[config.mk]
export PLATFORM = asap7
export DESIGN_NAME = mpt_plb
export DESIGN_NICKNAME = d
export VERILOG_FILES = /design/src/rtl/mpt_plb.sv
export SDC_FILE = /design/constraint.sdc
export NUM_CORES = 1
export LEC_CHECK = 0
export ABC_AREA = 1
export BUFFER_PORTS_ARGS = -buffer_cell BUFx4_ASAP7_75t_R
export CAP_MARGIN = 20
export CORE_UTILIZATION = 30
export CORNER = WC
export CTS_CLUSTER_SIZE = 30
export DETAILED_ROUTE_END_ITERATION = 8
export PLACE_DENSITY_LB_ADDON = 0.15
export SETUP_SLACK_MARGIN = 5.0
export SYNTH_ARGS = -nofsm -noshare
export SYNTH_HDL_FRONTEND = slang
export SYNTH_SLANG_ARGS = --single-unit
[constraint.sdc]
# times in ps, capacitances in fF
create_clock -name clk_i -period 940 [get_ports clk_i]
set_clock_uncertainty 10 [all_clocks]
set_input_delay 94 -clock clk_i [delete_from_list [all_inputs] [get_ports clk_i]]
set_output_delay 94 -clock clk_i [all_outputs]
set_load 3 [all_outputs]
[src/rtl/mpt_plb.sv]
// Protection lookaside buffer: caches per-page {X,W,R} permissions in front of
// the MPT walker, answers hits locally and refills from the walker on a miss.
module mpt_plb #(
    parameter int unsigned NUM_ENTRIES = 4,
    parameter int unsigned SPA_WIDTH   = 34,
    parameter int unsigned PG_OFFSET   = 12
) (
    input  logic                 clk_i,
    input  logic                 rst_ni,
    input  logic                 flush_i,
    input  logic                 enable_i,
    input  logic                 req_valid_i,
    output logic                 req_ready_o,
    input  logic [SPA_WIDTH-1:0] req_spa_i,
    input  logic [1:0]           req_access_i,
    output logic                 resp_valid_o,
    output logic                 resp_allow_o,
    output logic                 resp_fault_o,
    output logic                 ptw_req_o,
    output logic [SPA_WIDTH-1:0] ptw_spa_o,
    output logic [1:0]           ptw_access_o,
    input  logic                 ptw_valid_i,
    input  logic                 ptw_fault_i,
    input  logic [2:0]           ptw_perm_i
);

    localparam int unsigned TAG_W = SPA_WIDTH - PG_OFFSET;
    localparam int unsigned IDX_W = (NUM_ENTRIES > 1) ? $clog2(NUM_ENTRIES) : 1;

    // One-hot so every control output is a flop bit.
    typedef enum logic [3:0] {
        IDLE   = 4'b0001,
        LOOKUP = 4'b0010,
        WALK   = 4'b0100,
        RESP   = 4'b1000
    } state_e;

    state_e state_q, state_d;

    logic [SPA_WIDTH-1:0]   spa_q, spa_d;
    logic [1:0]             acc_q, acc_d;
    logic                   allow_q, allow_d;
    logic                   fault_q, fault_d;
    logic [NUM_ENTRIES-1:0] valid_q, valid_d;
    logic [TAG_W-1:0]       tag_q  [NUM_ENTRIES];
    logic [2:0]             perm_q [NUM_ENTRIES];
    logic [IDX_W-1:0]       rr_q, rr_d;

    logic [TAG_W-1:0] req_tag;
    logic             hit;
    logic [2:0]       hit_perm;
    logic [IDX_W-1:0] victim;
    logic             refill;

    function automatic logic perm_bit(input logic [2:0] perm, input logic [1:0] acc);
        logic b;
        case (acc)
            2'd0:    b = perm[0];
            2'd1:    b = perm[1];
            2'd2:    b = perm[2];
            default: b = 1'b0;
        endcase
        return b;
    endfunction

    assign req_tag = spa_q[SPA_WIDTH-1:PG_OFFSET];

    // Fully-associative tag match; at most one entry can hit.
    always_comb begin
        hit      = 1'b0;
        hit_perm = 3'b000;
        for (int i = 0; i < int'(NUM_ENTRIES); i++) begin
            if (valid_q[i] && (tag_q[i] == req_tag)) begin
                hit      = 1'b1;
                hit_perm = hit_perm | perm_q[i];
            end
        end
    end

    // Lowest-index free entry, otherwise the round-robin pointer.
    always_comb begin
        victim = rr_q;
        for (int i = int'(NUM_ENTRIES) - 1; i >= 0; i--) begin
            if (!valid_q[i]) victim = IDX_W'(i);
        end
    end

    always_ff @(posedge clk_i or negedge rst_ni) begin
        if (!rst_ni) state_q <= IDLE;
        else         state_q <= state_d;
    end

    always_comb begin
        state_d = state_q;
        case (state_q)
            IDLE:    if (req_valid_i) state_d = LOOKUP;
            LOOKUP:  if (!enable_i || (acc_q == 2'd3) || hit) state_d = RESP;
                     else                                     state_d = WALK;
            WALK:    if (ptw_valid_i || ptw_fault_i) state_d = RESP;
            RESP:    state_d = IDLE;
            default: state_d = IDLE;
        endcase
        if (flush_i) state_d = IDLE;
    end

    always_comb begin
        req_ready_o  = state_q[0];
        ptw_req_o    = state_q[2];
        resp_valid_o = state_q[3];
        resp_allow_o = allow_q;
        resp_fault_o = fault_q;
        ptw_spa_o    = spa_q;
        ptw_access_o = acc_q;
    end

    // Request latch, verdict and refill control.
    always_comb begin
        spa_d   = spa_q;
        acc_d   = acc_q;
        allow_d = allow_q;
        fault_d = fault_q;
        valid_d = valid_q;
        rr_d    = rr_q;
        refill  = 1'b0;
        case (state_q)
            IDLE: begin
                if (req_valid_i) begin
                    spa_d = req_spa_i;
                    acc_d = req_access_i;
                end
            end
            LOOKUP: begin
                allow_d = 1'b0;
                fault_d = 1'b0;
                if (!enable_i)            allow_d = 1'b1;
                else if (acc_q == 2'd3)   fault_d = 1'b1;
                else if (hit)             allow_d = perm_bit(hit_perm, acc_q);
            end
            WALK: begin
                if (ptw_fault_i) begin
                    allow_d = 1'b0;
                    fault_d = 1'b1;
                end else if (ptw_valid_i) begin
                    allow_d         = perm_bit(ptw_perm_i, acc_q);
                    fault_d         = 1'b0;
                    refill          = 1'b1;
                    valid_d[victim] = 1'b1;
                    if (&valid_q) rr_d = rr_q + IDX_W'(1);
                end
            end
            default: ;
        endcase
        // Flush discards everything, including a refill landing this cycle.
        if (flush_i) begin
            valid_d = '0;
            refill  = 1'b0;
            rr_d    = rr_q;
        end
    end

    always_ff @(posedge clk_i or negedge rst_ni) begin
        if (!rst_ni) begin
            spa_q   <= '0;
            acc_q   <= '0;
            allow_q <= 1'b0;
            fault_q <= 1'b0;
            valid_q <= '0;
            rr_q    <= '0;
            for (int i = 0; i < int'(NUM_ENTRIES); i++) begin
                tag_q[i]  <= '0;
                perm_q[i] <= '0;
            end
        end else begin
            spa_q   <= spa_d;
            acc_q   <= acc_d;
            allow_q <= allow_d;
            fault_q <= fault_d;
            valid_q <= valid_d;
            rr_q    <= rr_d;
            if (refill) begin
                tag_q[victim]  <= req_tag;
                perm_q[victim] <= ptw_perm_i;
            end
        end
    end

endmodule

* Yosys cells after proc, flatten, opt, wreduce, memory -nomap -nowiden
Cells that the tools add are included.
** Operators by class
- Bitwise logic cells :: 7
- Reduce and logical (&&, ||, !) cells :: 19
- Order comparisons :: 4
- Eq/ne operators :: 14
- Add/subtract/negate cells :: 1
- Muxes and demuxes :: 46
** Operators with widths (count)
- $bwmux W88 :: 1
- $eq A22 B22 Y1 :: 4
- $demux W22 S2 :: 1
- $mux W4 :: 8
- $mux W22 :: 1
- $mux W1 :: 18
- $mux W3 :: 5
- $bwmux W12 :: 1
- $pmux W4 S3 :: 1
- $ne A3 B3 Y1 const B :: 3
- $or A3 B3 Y3 :: 3
- $mux W2 :: 4
- $reduce_and A8 Y1 :: 1
- $demux W3 S2 :: 1
- $logic_and A1 B1 Y1 :: 6
- $pmux W1 S3 :: 2
- $reduce_and A2 Y1 :: 3
- $reduce_bool A2 Y1 :: 3
- $eq A2 B2 Y1 const B :: 2
- $eq A4 B1 Y1 const B :: 1
- $eq A4 B2 Y1 const B :: 1
- $eq A4 B3 Y1 const B :: 1
- $or A4 B4 Y4 :: 1
- $pmux W1 S2 :: 2
- other kinds (14) :: 17
** Storage, ports and cells
- Flip-flop bits (word level) :: 148
- Bits of input ports :: 46
- Word-level logic and storage cells :: 106

* Longest topological paths before layout
Gate-level depths: netlist of run 1.
- Depth in word-level cells :: 14
- Mapped depth :: 13
- Depth with buffers taken out :: 12

* Least setup slack after synthesis of run 1
OpenSTA, ideal clock, no wires.
- Path type :: register -> register
- Start point :: register state_q[2]
- End point :: register tag_q[81] (netlist bit)
- Data required time :: 895.7 ps
- Stages on the path, launching flop included :: 10
- Path slack :: 459.6 ps
- Setup time :: 34.3 ps
- Data arrival time :: 436.1 ps
- Cells stage by stage :: DFFASRHQNx1 > INVx4 > AND4x1 > AND3x4 > AND3x4 > NAND2x1 > BUFx3 > BUFx3 > NAND2x1 > OA21x2
** On the way
- Longest elaborated chain between the ends :: 3
** RTL lines
- start, declared :: line 38 : state_e state_q, state_d;
- start signal, assigned :: line 90 : else state_q <= state_d;
- $eq A4 B3 Y1 :: line 125 : case (state_q)
- $mux W1 :: line 125
- $mux W1 :: line 154 : if (flush_i) begin
- end signal, assigned by index :: line 181 : tag_q[victim] <= req_tag;
- end, declared :: line 45 : logic [TAG_W-1:0] tag_q [NUM_ENTRIES];
No other way between the ends.
A chain may end at the register's enable or synchronous reset.

* Final worst setup path of run 1
- Start point :: register state_q[2]
- End point :: register tag_q[35] (netlist bit)
Same word-level chain as after synthesis.

==> results.md, run 1 <==
* I/O Pins at 87
* Cts bufs inserted at 17
* Post-CTS sizing at 0
* Filler cell count at 1,995
* Pre-Repair DR Iteration Count at 4
* Ratio of cells with drive above 1 in the final layout at 20.11%
* Mean Syn Cell Area at 0.1440 sq um
* # H-tree levels at 4
* Mapped cell area at 121.0 sq um
* Final Wtd Congestion at 0.5641
* Final period util at 65.63%
* Crit Reg-Reg Endpoint: tag_q[35]
* YS warnings at 1
* Fmax at 1.621 GHz
* Final Max Slew Viols at 0
* NumNets Final at 1,102
* PortBufs at 86
* Residual DRC count at 0
* Later-pin clock latency in the skew report at 130 ps
* Sequential cell area at 56.10 sq um
* Core area at 400.3 sq um
* Antenna diode count at 0
* Post-synthesis sequential area ratio at 46.37%
* Post-synthesis register bit count at 148
* Setup CP Type: reg2reg
* Slew margin rel. at 20.80%
* Top cells by count, synth: DFFASRHQNx1 (148), AO21x1 (140), NOR2x1 (125)
* Hold depth at 4
* Critical-path top delay cell: AND3x2
* Hold Path Origin: enable_i
* Final ANT Viol Nets at 0
* Final instance area at 141.6 sq um
* Max-Cap Viols at 0
* Power Density at 3912 nW/um^2
* Initial Util at 30.23%
* CTS sink count at 148
* Most common flop cell mapped by yosys: DFFASRHQNx1
* Area Overhead vs Synth at 17.00%
* Pre-CTS WS at 338.3 ps
* Num rows at 74
* CP Buf/Inv Count at 2
* Reg clk slew, reported paths at 25 ps
* WL per Instance at 2.428 microns
* GRT Total Usage at 7.469%
* Largest area contributor in the netlist: DFFASRHQNx1
* Yosys top cell area share at 46.37%
* RSZ-0062 raised after global routing: no
* Count of cell types in the netlist at 39
* CTS root buffer: BUFx4
* Vias per Instance at 6.748
* Crit start category: register
* Cell family with most CP delay: simple AND/OR/NAND/NOR gates
* Most frequent cell after synthesis: DFFASRHQNx1
* Largest net degree at the start of global routing at 82
* Peak VDD IR at 1028 uV
* Pwr Total at 0.5539 mW
* Post-DP HPWL at 2.104 mm
* Worst-case clock buffer depth at 2
* Crit path time final at 616.9 ps
* Placed cell areas at 135.9 sq um
* Setup WS post-layout at 323.1 ps
* Setup-failing EPs final at 0
* Die height at 22.08 microns
* Die area at 487.7 sq um
* Setup bufs post-CTS at 0
* Crit path max fanout at 31
* R2R depth at 8
* Crit path DAT at 723 ps
* Crit-path max cell delay at 135 ps
* Crit path cell chain: INVx4, AND4x1, AND3x4, AND2x4, AND3x2, BUFx3, NOR2x1, AO21x1
* Worst setup EP type: register
* Slew @ Worst Pin at 253.5 ps
* Hold Path Sink: resp_allow_o
* Number of global-route vias before repair at 7,141
* Post-CTS Hold Fix Bufs at 2
* Die W at 22.08 microns
* Post-synth ARST share at 100.0%
* First DRT Iteration DRCs at 161
* Final hold vios at 0
* Vias at 8,212
* Area of the multi-input gates at 53.98 sq um
* FF-to-FF setup slack at 323 ps
* First-pass GRT wire length at 4.368 mm
* Post-Route WL at 2.955 mm
* Reg2reg start: state_q[2]
* Aggregate global routing overflow at 0
* Leakage at 1408 nW
* Hold crit path type: in2reg
* Status: complete, no violations
* CTS tree: done
* Top cells by area, synth: DFFASRHQNx1 (46%), AO21x1 (10%), NOR2x1 (9.0%)
* Syn Inst Count at 840
* CP Data Required Time at 1046 ps
* Fin Setup TNS at 0 ps
-- placed cells by master, fill, tap and decap left out, types with 15 or more instances in the layout --
master       instances
AND3x1              48
TIEHIx1            148
BUFx10              18
AO21x1             140
XNOR2x2             16
DFFASRHQNx1        148
XOR2x2              16
OAI22x1             22
NAND2x1             76
NAND3x1             15
INVx1               87
NOR2x1             125
BUFx4               86
AOI22x1             22
-- cells by family after synthesis --
| family | share of synthesized area [%] |
|---|---|
| AO/OA/AOI/OAI | 18.04 |
| AND/OR/NAND/NOR | 22.18 |
| flip-flops | 46.37 |
| buffers and inverters | 8.989 |
| XOR/XNOR | 4.386 |
| other | 0.03615 |
-- routing by layer --
metal  GRT usage [%]  vias to the layer above  share of wire (%)  wire [microns]
M1                 -                     2995                  -               -
M2             19.00                     4805                 45            1344
M3             13.86                      346                 46            1366
M4             1.890                       66                5.7             167
M5             2.022                        0                2.6              77
M6                 0                        0                  0               0
M7                 0                        -                  0               0
-- layout make-up --
class | count | area share (%)
tie | 148 | 4.573
timing repair buffer | 102 | 7.116
sequential | 148 | 39.63
inverter | 108 | 3.810
clock buffer | 20 | 2.719
multi-input combinational | 531 | 38.13
tap | 148 | 3.048
clock inverter | 12 | 0.9784
-- tightest hold or removal path, cell delays in order --
cell,delay [ps]
BUFx4,31
OAI21x1,13
OAI21x1,20
AOI21x1,13
-- per-stage QoR --
step / hold WS, ps / utilization [%] / std cells
after global routing: 1.970 / 35.37 / 1217
final: 10.52 / 35.37 / 1217
after detailed placement: 91.88 / 33.95 / 1179
after floorplan: 41.16 / - / 987
after global placement: 92.81 / 33.95 / 1179
after CTS: 0.8882 / 35.30 / 1213
-- report_power, final --
group / internal, mW / leakage (nW) / switching [mW]
Clock: 0.0725 / 98.7 / 0.0634
Combinational: 0.0986 / 910 / 0.124
Sequential: 0.154 / 400 / 0.0393
-- sequential cells by signal, indices dropped and copies added (netlist names) --
register,count
ptw_access_o,2
ptw_spa_o,34
resp_fault_o,1
tag_q,88
valid_q,4
resp_allow_o,1
rr_q,2
perm_q,12
state_q,4
-- worst max-delay path by stage --
stage / from / endpoint / slack (ps) / cells after the start
2_1_floorplan: state_q[2] / tag_q[81] / 460 / 9
3_3_place_gp: state_q[2] / tag_q[33] / 346 / 7
3_5_place_dp: state_q[2] / tag_q[30] / 338 / 7
4_1_cts: state_q[2] / tag_q[14] / 325 / 8
5_1_grt: state_q[2] / tag_q[35] / 306 / 8
6_report: state_q[2] / tag_q[35] / 323 / 8
(Power assumes the default switching activity.)
==> inputs of run 2 (changes only) <==
==> constraint.sdc (replaced) <==
# times in ps, capacitances in fF
create_clock -name clk_i -period 555 [get_ports clk_i]
set_clock_uncertainty 10 [all_clocks]
set_input_delay 55.5 -clock clk_i [delete_from_list [all_inputs] [get_ports clk_i]]
set_output_delay 55.5 -clock clk_i [all_outputs]
set_load 3 [all_outputs]
==> run 2 against run 1 <==
Total power rose by 75%. Highest routed layer unchanged. Combinational power rose by 96%. Register-to-register slack got worse by 310 ps. Setup slack got worse by 310 ps. Flip-flop and latch count did not move.
==> results.md, run 2 (synthesis gave the netlist of run 1 again) <==
* Final Max Slew Viols at 0
* # H-tree levels at 4
* Crit path max fanout at 5
* GRT Total Usage at 7.933%
* Worst Setup SP: ptw_spa_o[25]
* PortBufs at 86
* Crit path DAT at 624 ps
* Final hold vios at 0
* Number of flip-flops under the largest register name at 88
* Post-Route WL at 3.106 mm
* Worst-case clock buffer depth at 2
* Crit-path max cell delay at 137 ps
* Final instance area at 150.9 sq um
* Peak VDD IR at 1767 uV
* Final Util at 37.71%
* WL per Instance at 2.313 microns
* Largest net degree at the start of global routing at 49
* First-pass GRT wire length at 4.656 mm
* Cts bufs inserted at 17
* Number of global-route vias before repair at 7,933
* Core area at 400.3 sq um
* Crit path cell chain: XOR2x2, NOR2x1, NAND2x1, NOR3x1, AND2x2, AO21x1, OR3x1, OAI21x1, BUFx2
* Power Density at 6418 nW/um^2
* CTS tree: done
* Setup WS post-layout at 16.83 ps
* Fin Setup TNS at 0 ps
* Pre-Repair DR Iteration Count at 5
* Vias per Instance at 6.536
* Post-DP HPWL at 2.244 mm
* Hold Path Origin: req_spa_i[33]
* Initial Util at 30.23%
* NumNets Final at 1,228
* Reg2reg start: ptw_spa_o[25]
* CP Data Required Time at 641 ps
* Worst setup EP type: register
* Crit start category: register
* Max-Cap Viols at 0
* Antenna diode count at 0
* Final Wtd Congestion at 0.5689
* Setup-failing EPs final at 0
* Num rows at 74
* Slew margin rel. at 47.39%
* Pre-CTS WS at 28.64 ps
* Commonest cells after routing, fill and taps aside: DFFASRHQNx1 (148), TIEHIx1 (148), AO21x1 (140)
* Final ANT Viol Nets at 0
* Slew @ Worst Pin at 168.3 ps
* Residual DRC count at 0
* Aggregate global routing overflow at 0
* Die W at 22.08 microns
* Area Overhead vs Synth at 24.74%
* CTS sink count at 148
* Status: complete, no violations
* Hold crit path type: in2reg
* Reg clk slew, reported paths at 26 ps
* Later-pin clock latency in the skew report at 132 ps
* Fmax at 1.858 GHz
* Vias at 8,778
* Die area at 487.7 sq um
* Final period util at 96.97%
* Reg with most FFs: tag_q
* Leakage at 1555 nW
* Placed cell areas at 138.9 sq um
* Critical-path top delay cell: DFFASRHQNx1
* Die height at 22.08 microns
* Crit path time final at 538.2 ps
* I/O Pins at 87
* First DRT Iteration DRCs at 241
* CTS root buffer: BUFx4
* Ratio of cells with drive above 1 in the final layout at 28.54%
* RSZ-0062 raised after global routing: no
* Setup CP Type: reg2reg
run 2: changes by cell type in the layout (fill, tap and decap cells not counted), sizes merged:
cell	delta
BUF	+124
CKINVDC	-1
INV	+3
run 2: stage by stage:
stage / hold slack [ps] / power, mW / instances
6_report: 8.960 / 0.9688 / 1343
2_1_floorplan: 2.658 / 0.6142 / 987
3_3_place_gp: 65.58 / 0.7406 / 1215
3_5_place_dp: 63.02 / 0.7393 / 1215
5_1_grt: 0.6715 / 1.010 / 1343
4_1_cts: 0.1398 / 0.9742 / 1332
run 2: critical path: cells and delay by family (launching register included):
| family | cells | cell delay (ps) |
|---|---|---|
| AOI/OAI and AO/OA | 2 | 54 |
| buffers and inverters | 1 | 29 |
| xor gates and xnor gates | 1 | 75 |
| DFF | 1 | 137 |
| and+or+nand+nor | 5 | 194 |
run 2: final timing paths:
kind                            endpoint  slack [ps]  cells past startpoint
max                           state_q[2]          17                      9
min                        ptw_spa_o[33]           9                      4
max reg2reg                   state_q[2]          17                      9
min reg2reg                ptw_spa_o[11]          93                      2
max in group asynchronous     state_q[0]         380                      6
min in group asynchronous      tag_q[57]          24                      6
run 2: cell type report:
| type | count | area, sq um |
|---|---|---|
| clock buffers | 18 | 3.572 |
| clock inverters | 14 | 1.268 |
| fillers | 2102 | 249.3 |
| inverters | 108 | 5.395 |
| multi-input cells | 531 | 53.98 |
| flip-flops and latches | 148 | 56.10 |
| well taps | 148 | 4.316 |
| tie cells | 148 | 6.474 |
| repair buffers | 228 | 19.83 |
run 2: power breakdown:
group          switching [mW]  internal (mW)  total, mW  leakage (nW)
registers              0.0414          0.261      0.303           400
clock network           0.109          0.116      0.225          94.6
logic                   0.242          0.197      0.440          1060
total                   0.393          0.574      0.969          1550
run 2: metal layers:
metal	GRT usage [%]	routed length (microns)	vias to the layer above
M6	0	0	0
M4	2.354	208	67
M1	-	-	3248
M3	14.62	1425	402
M5	1.764	69	0
M2	20.30	1403	5061
M7	0	0	-
run 2: repair_timing:
action                                 in CTS  in global routing
setup endpoints to repair                   0                 14
setup buffers                               0                  5
endpoints found under the hold margin     103                  6
hold buffers                               85                  6
==> inputs of run 3 (changes only) <==
==> constraint.sdc (replaced) <==
# times in ps, capacitances in fF
create_clock -name clk_i -period 640 [get_ports clk_i]
set_clock_uncertainty 10 [all_clocks]
set_input_delay 64 -clock clk_i [delete_from_list [all_inputs] [get_ports clk_i]]
set_output_delay 64 -clock clk_i [all_outputs]
set_load 3 [all_outputs]
==> run 3 against run 2 <==
Critical path depth fell by 1. Clock power shrank 7%. Total power is 13% lower. Sequential power is 8.9% lower. Combinational power down 19%. Final cell count decreased by 2.1%. Utilization shrank 0.45 points. Critical endpoint is now tag_q[50]. Largest cell class unchanged.
==> results.md, run 3 (synthesis gave the netlist of run 1 again) <==
* Cell family with most CP delay: simple AND/OR/NAND/NOR gates
* Number of flip-flops under the largest register name at 88
* Number of global-route vias before repair at 7,570
* First-pass GRT wire length at 4.696 mm
* Reg clk slew, reported paths at 24 ps
* Fmax at 1.794 GHz
* NumNets Final at 1,200
* I/O Pins at 87
* Fin Setup TNS at 0 ps
* Slew margin rel. at 42.86%
* Hold crit path type: in2async
* RSZ-0062 raised after global routing: no
* Status: complete, no violations
* First DRT Iteration DRCs at 246
* Die height at 22.08 microns
* Placed cell areas at 137.5 sq um
* Crit path time final at 557.5 ps
* Reg with most FFs: tag_q
* Final period util at 87.11%
* Largest net degree at the start of global routing at 69
* Crit Reg-Reg Endpoint: tag_q[50]
* Num rows at 74
* Vias per Instance at 6.624
* Vias at 8,711
* Aggregate global routing overflow at 0
* CP Data Required Time at 750 ps
* Setup-failing EPs final at 0
* Worst Setup SP: state_q[2]
* Final Max Slew Viols at 0
* Cts bufs inserted at 17
* Crit path cell chain: INVx4, AND4x1, AND3x4, AND3x4, OA211x2, BUFx6f, NOR2x1, AO21x1
* Later-pin clock latency in the skew report at 134 ps
* Cell mode on critical path: AND3x4
* Final ANT Viol Nets at 0
* R2R depth at 8
* FF-to-FF setup slack at 83 ps
* Fin cells at 1,315
* Leakage at 1528 nW
* Residual DRC count at 0
* Pre-Repair DR Iteration Count at 3
* Initial Util at 30.23%
* Final hold vios at 0
* Area Overhead vs Synth at 23.24%
* Ratio of cells with drive above 1 in the final layout at 26.82%
* GRT Total Usage at 8.207%
* # placed instances at 1,197
* Core area at 400.3 sq um
* Final Wtd Congestion at 0.5686
* Antenna diode count at 0
* Die W at 22.08 microns
* Worst path depth at 8
* Reg2reg start: state_q[2]
* Slew @ Worst Pin at 182.9 ps
* Critical Path End: tag_q[50]
* Post-Route WL at 3.241 mm
* Worst-case clock buffer depth at 2
* Setup bufs post-CTS at 0
* WL per Instance at 2.465 microns
* CTS root buffer: BUFx4
* Commonest cells after routing, fill and taps aside: DFFASRHQNx1 (148), TIEHIx1 (148), AO21x1 (140)
* Post-CTS Hold Fix Bufs at 68
* Die area at 487.7 sq um
* Critical-path top delay cell: DFFASRHQNx1
* Post-DP HPWL at 2.269 mm
* PortBufs at 86
* Peak VDD IR at 1709 uV
* # H-tree levels at 4
* Crit-path max cell delay at 113 ps
* Crit start category: register
* Max-Cap Viols at 0
* Final instance area at 149.1 sq um
* Crit path DAT at 668 ps
* Crit path max fanout at 24
* Setup CP Type: reg2reg
* Worst setup EP type: register
* CP Buf/Inv Count at 2
* Power Density at 5659 nW/um^2
* CTS sink count at 148
* CTS tree: done
run 3: cell count changes in the layout (fill, tap and decap cells not counted), moves of 2 or more:
cell    previous run  this run
BUFx2            127       105
BUFx3              7         3
BUFx10            17        20
INVx6              2         0
run 3: worst reg2reg max path, delay by kind of cell, from the launching register on:
kind,cells,stage delay (ps)
AND/OR/NAND/NOR,4,200
AO/OA/AOI/OAI,2,128
flip-flops,1,113
buffers and inverters,2,95
run 3: worst min-delay path by stage:
stage	from	end	slack [ps]	cells after the start
after floorplan	rst_ni	state_q[0]	11	0
after global placement	rst_ni	ptw_spa_o[30]	65	1
after detailed placement	rst_ni	ptw_spa_o[30]	65	1
after CTS	req_spa_i[28]	ptw_spa_o[28]	0.3	4
after global routing	ptw_perm_i[1]	perm_q[10]	0.05	4
final	rst_ni	ptw_spa_o[30]	10	5
run 3: final cells by class:
cell class	instances	area, sq um
Inverter	108	5.395
Clock inverter	9	0.7727
Fill cell	2007	251.2
Clock buffer	23	4.534
Multi-Input combinational cell	531	53.98
Tie cell	148	6.474
Tap cell	148	4.316
Timing Repair Buffer	200	17.55
Sequential cell	148	56.10
run 3: routing by layer:
layer	wire length, microns	up-vias	GRT usage (%)
M2	1415	5078	19.91
M4	190	76	2.122
M1	-	3191	-
M3	1549	366	15.82
M7	0	-	0
M5	85	0	2.430
M6	0	0	0
run 3: power by group:
| part | internal [mW] | total [mW] | leakage (nW) | switching, mW |
|---|---|---|---|---|
| logic | 0.158 | 0.358 | 1020 | 0.200 |
| registers | 0.227 | 0.276 | 400 | 0.0486 |
| clock network | 0.121 | 0.210 | 105 | 0.0891 |
run 3: metrics by stage:
stage / power (mW) / setup WS [ps] / hold WS, ps / util, %
4_1_cts: 0.8512 / 85.42 / 0.3271 / 36.93
3_5_place_dp: 0.6332 / 94.63 / 64.58 / 34.34
6_report: 0.8438 / 82.53 / 9.599 / 37.26
5_1_grt: 0.8785 / 61.02 / 0.05496 / 37.26
3_3_place_gp: 0.6346 / 94.53 / 64.75 / 34.34
2_1_floorplan: 0.5328 / 159.6 / 11.16 / -
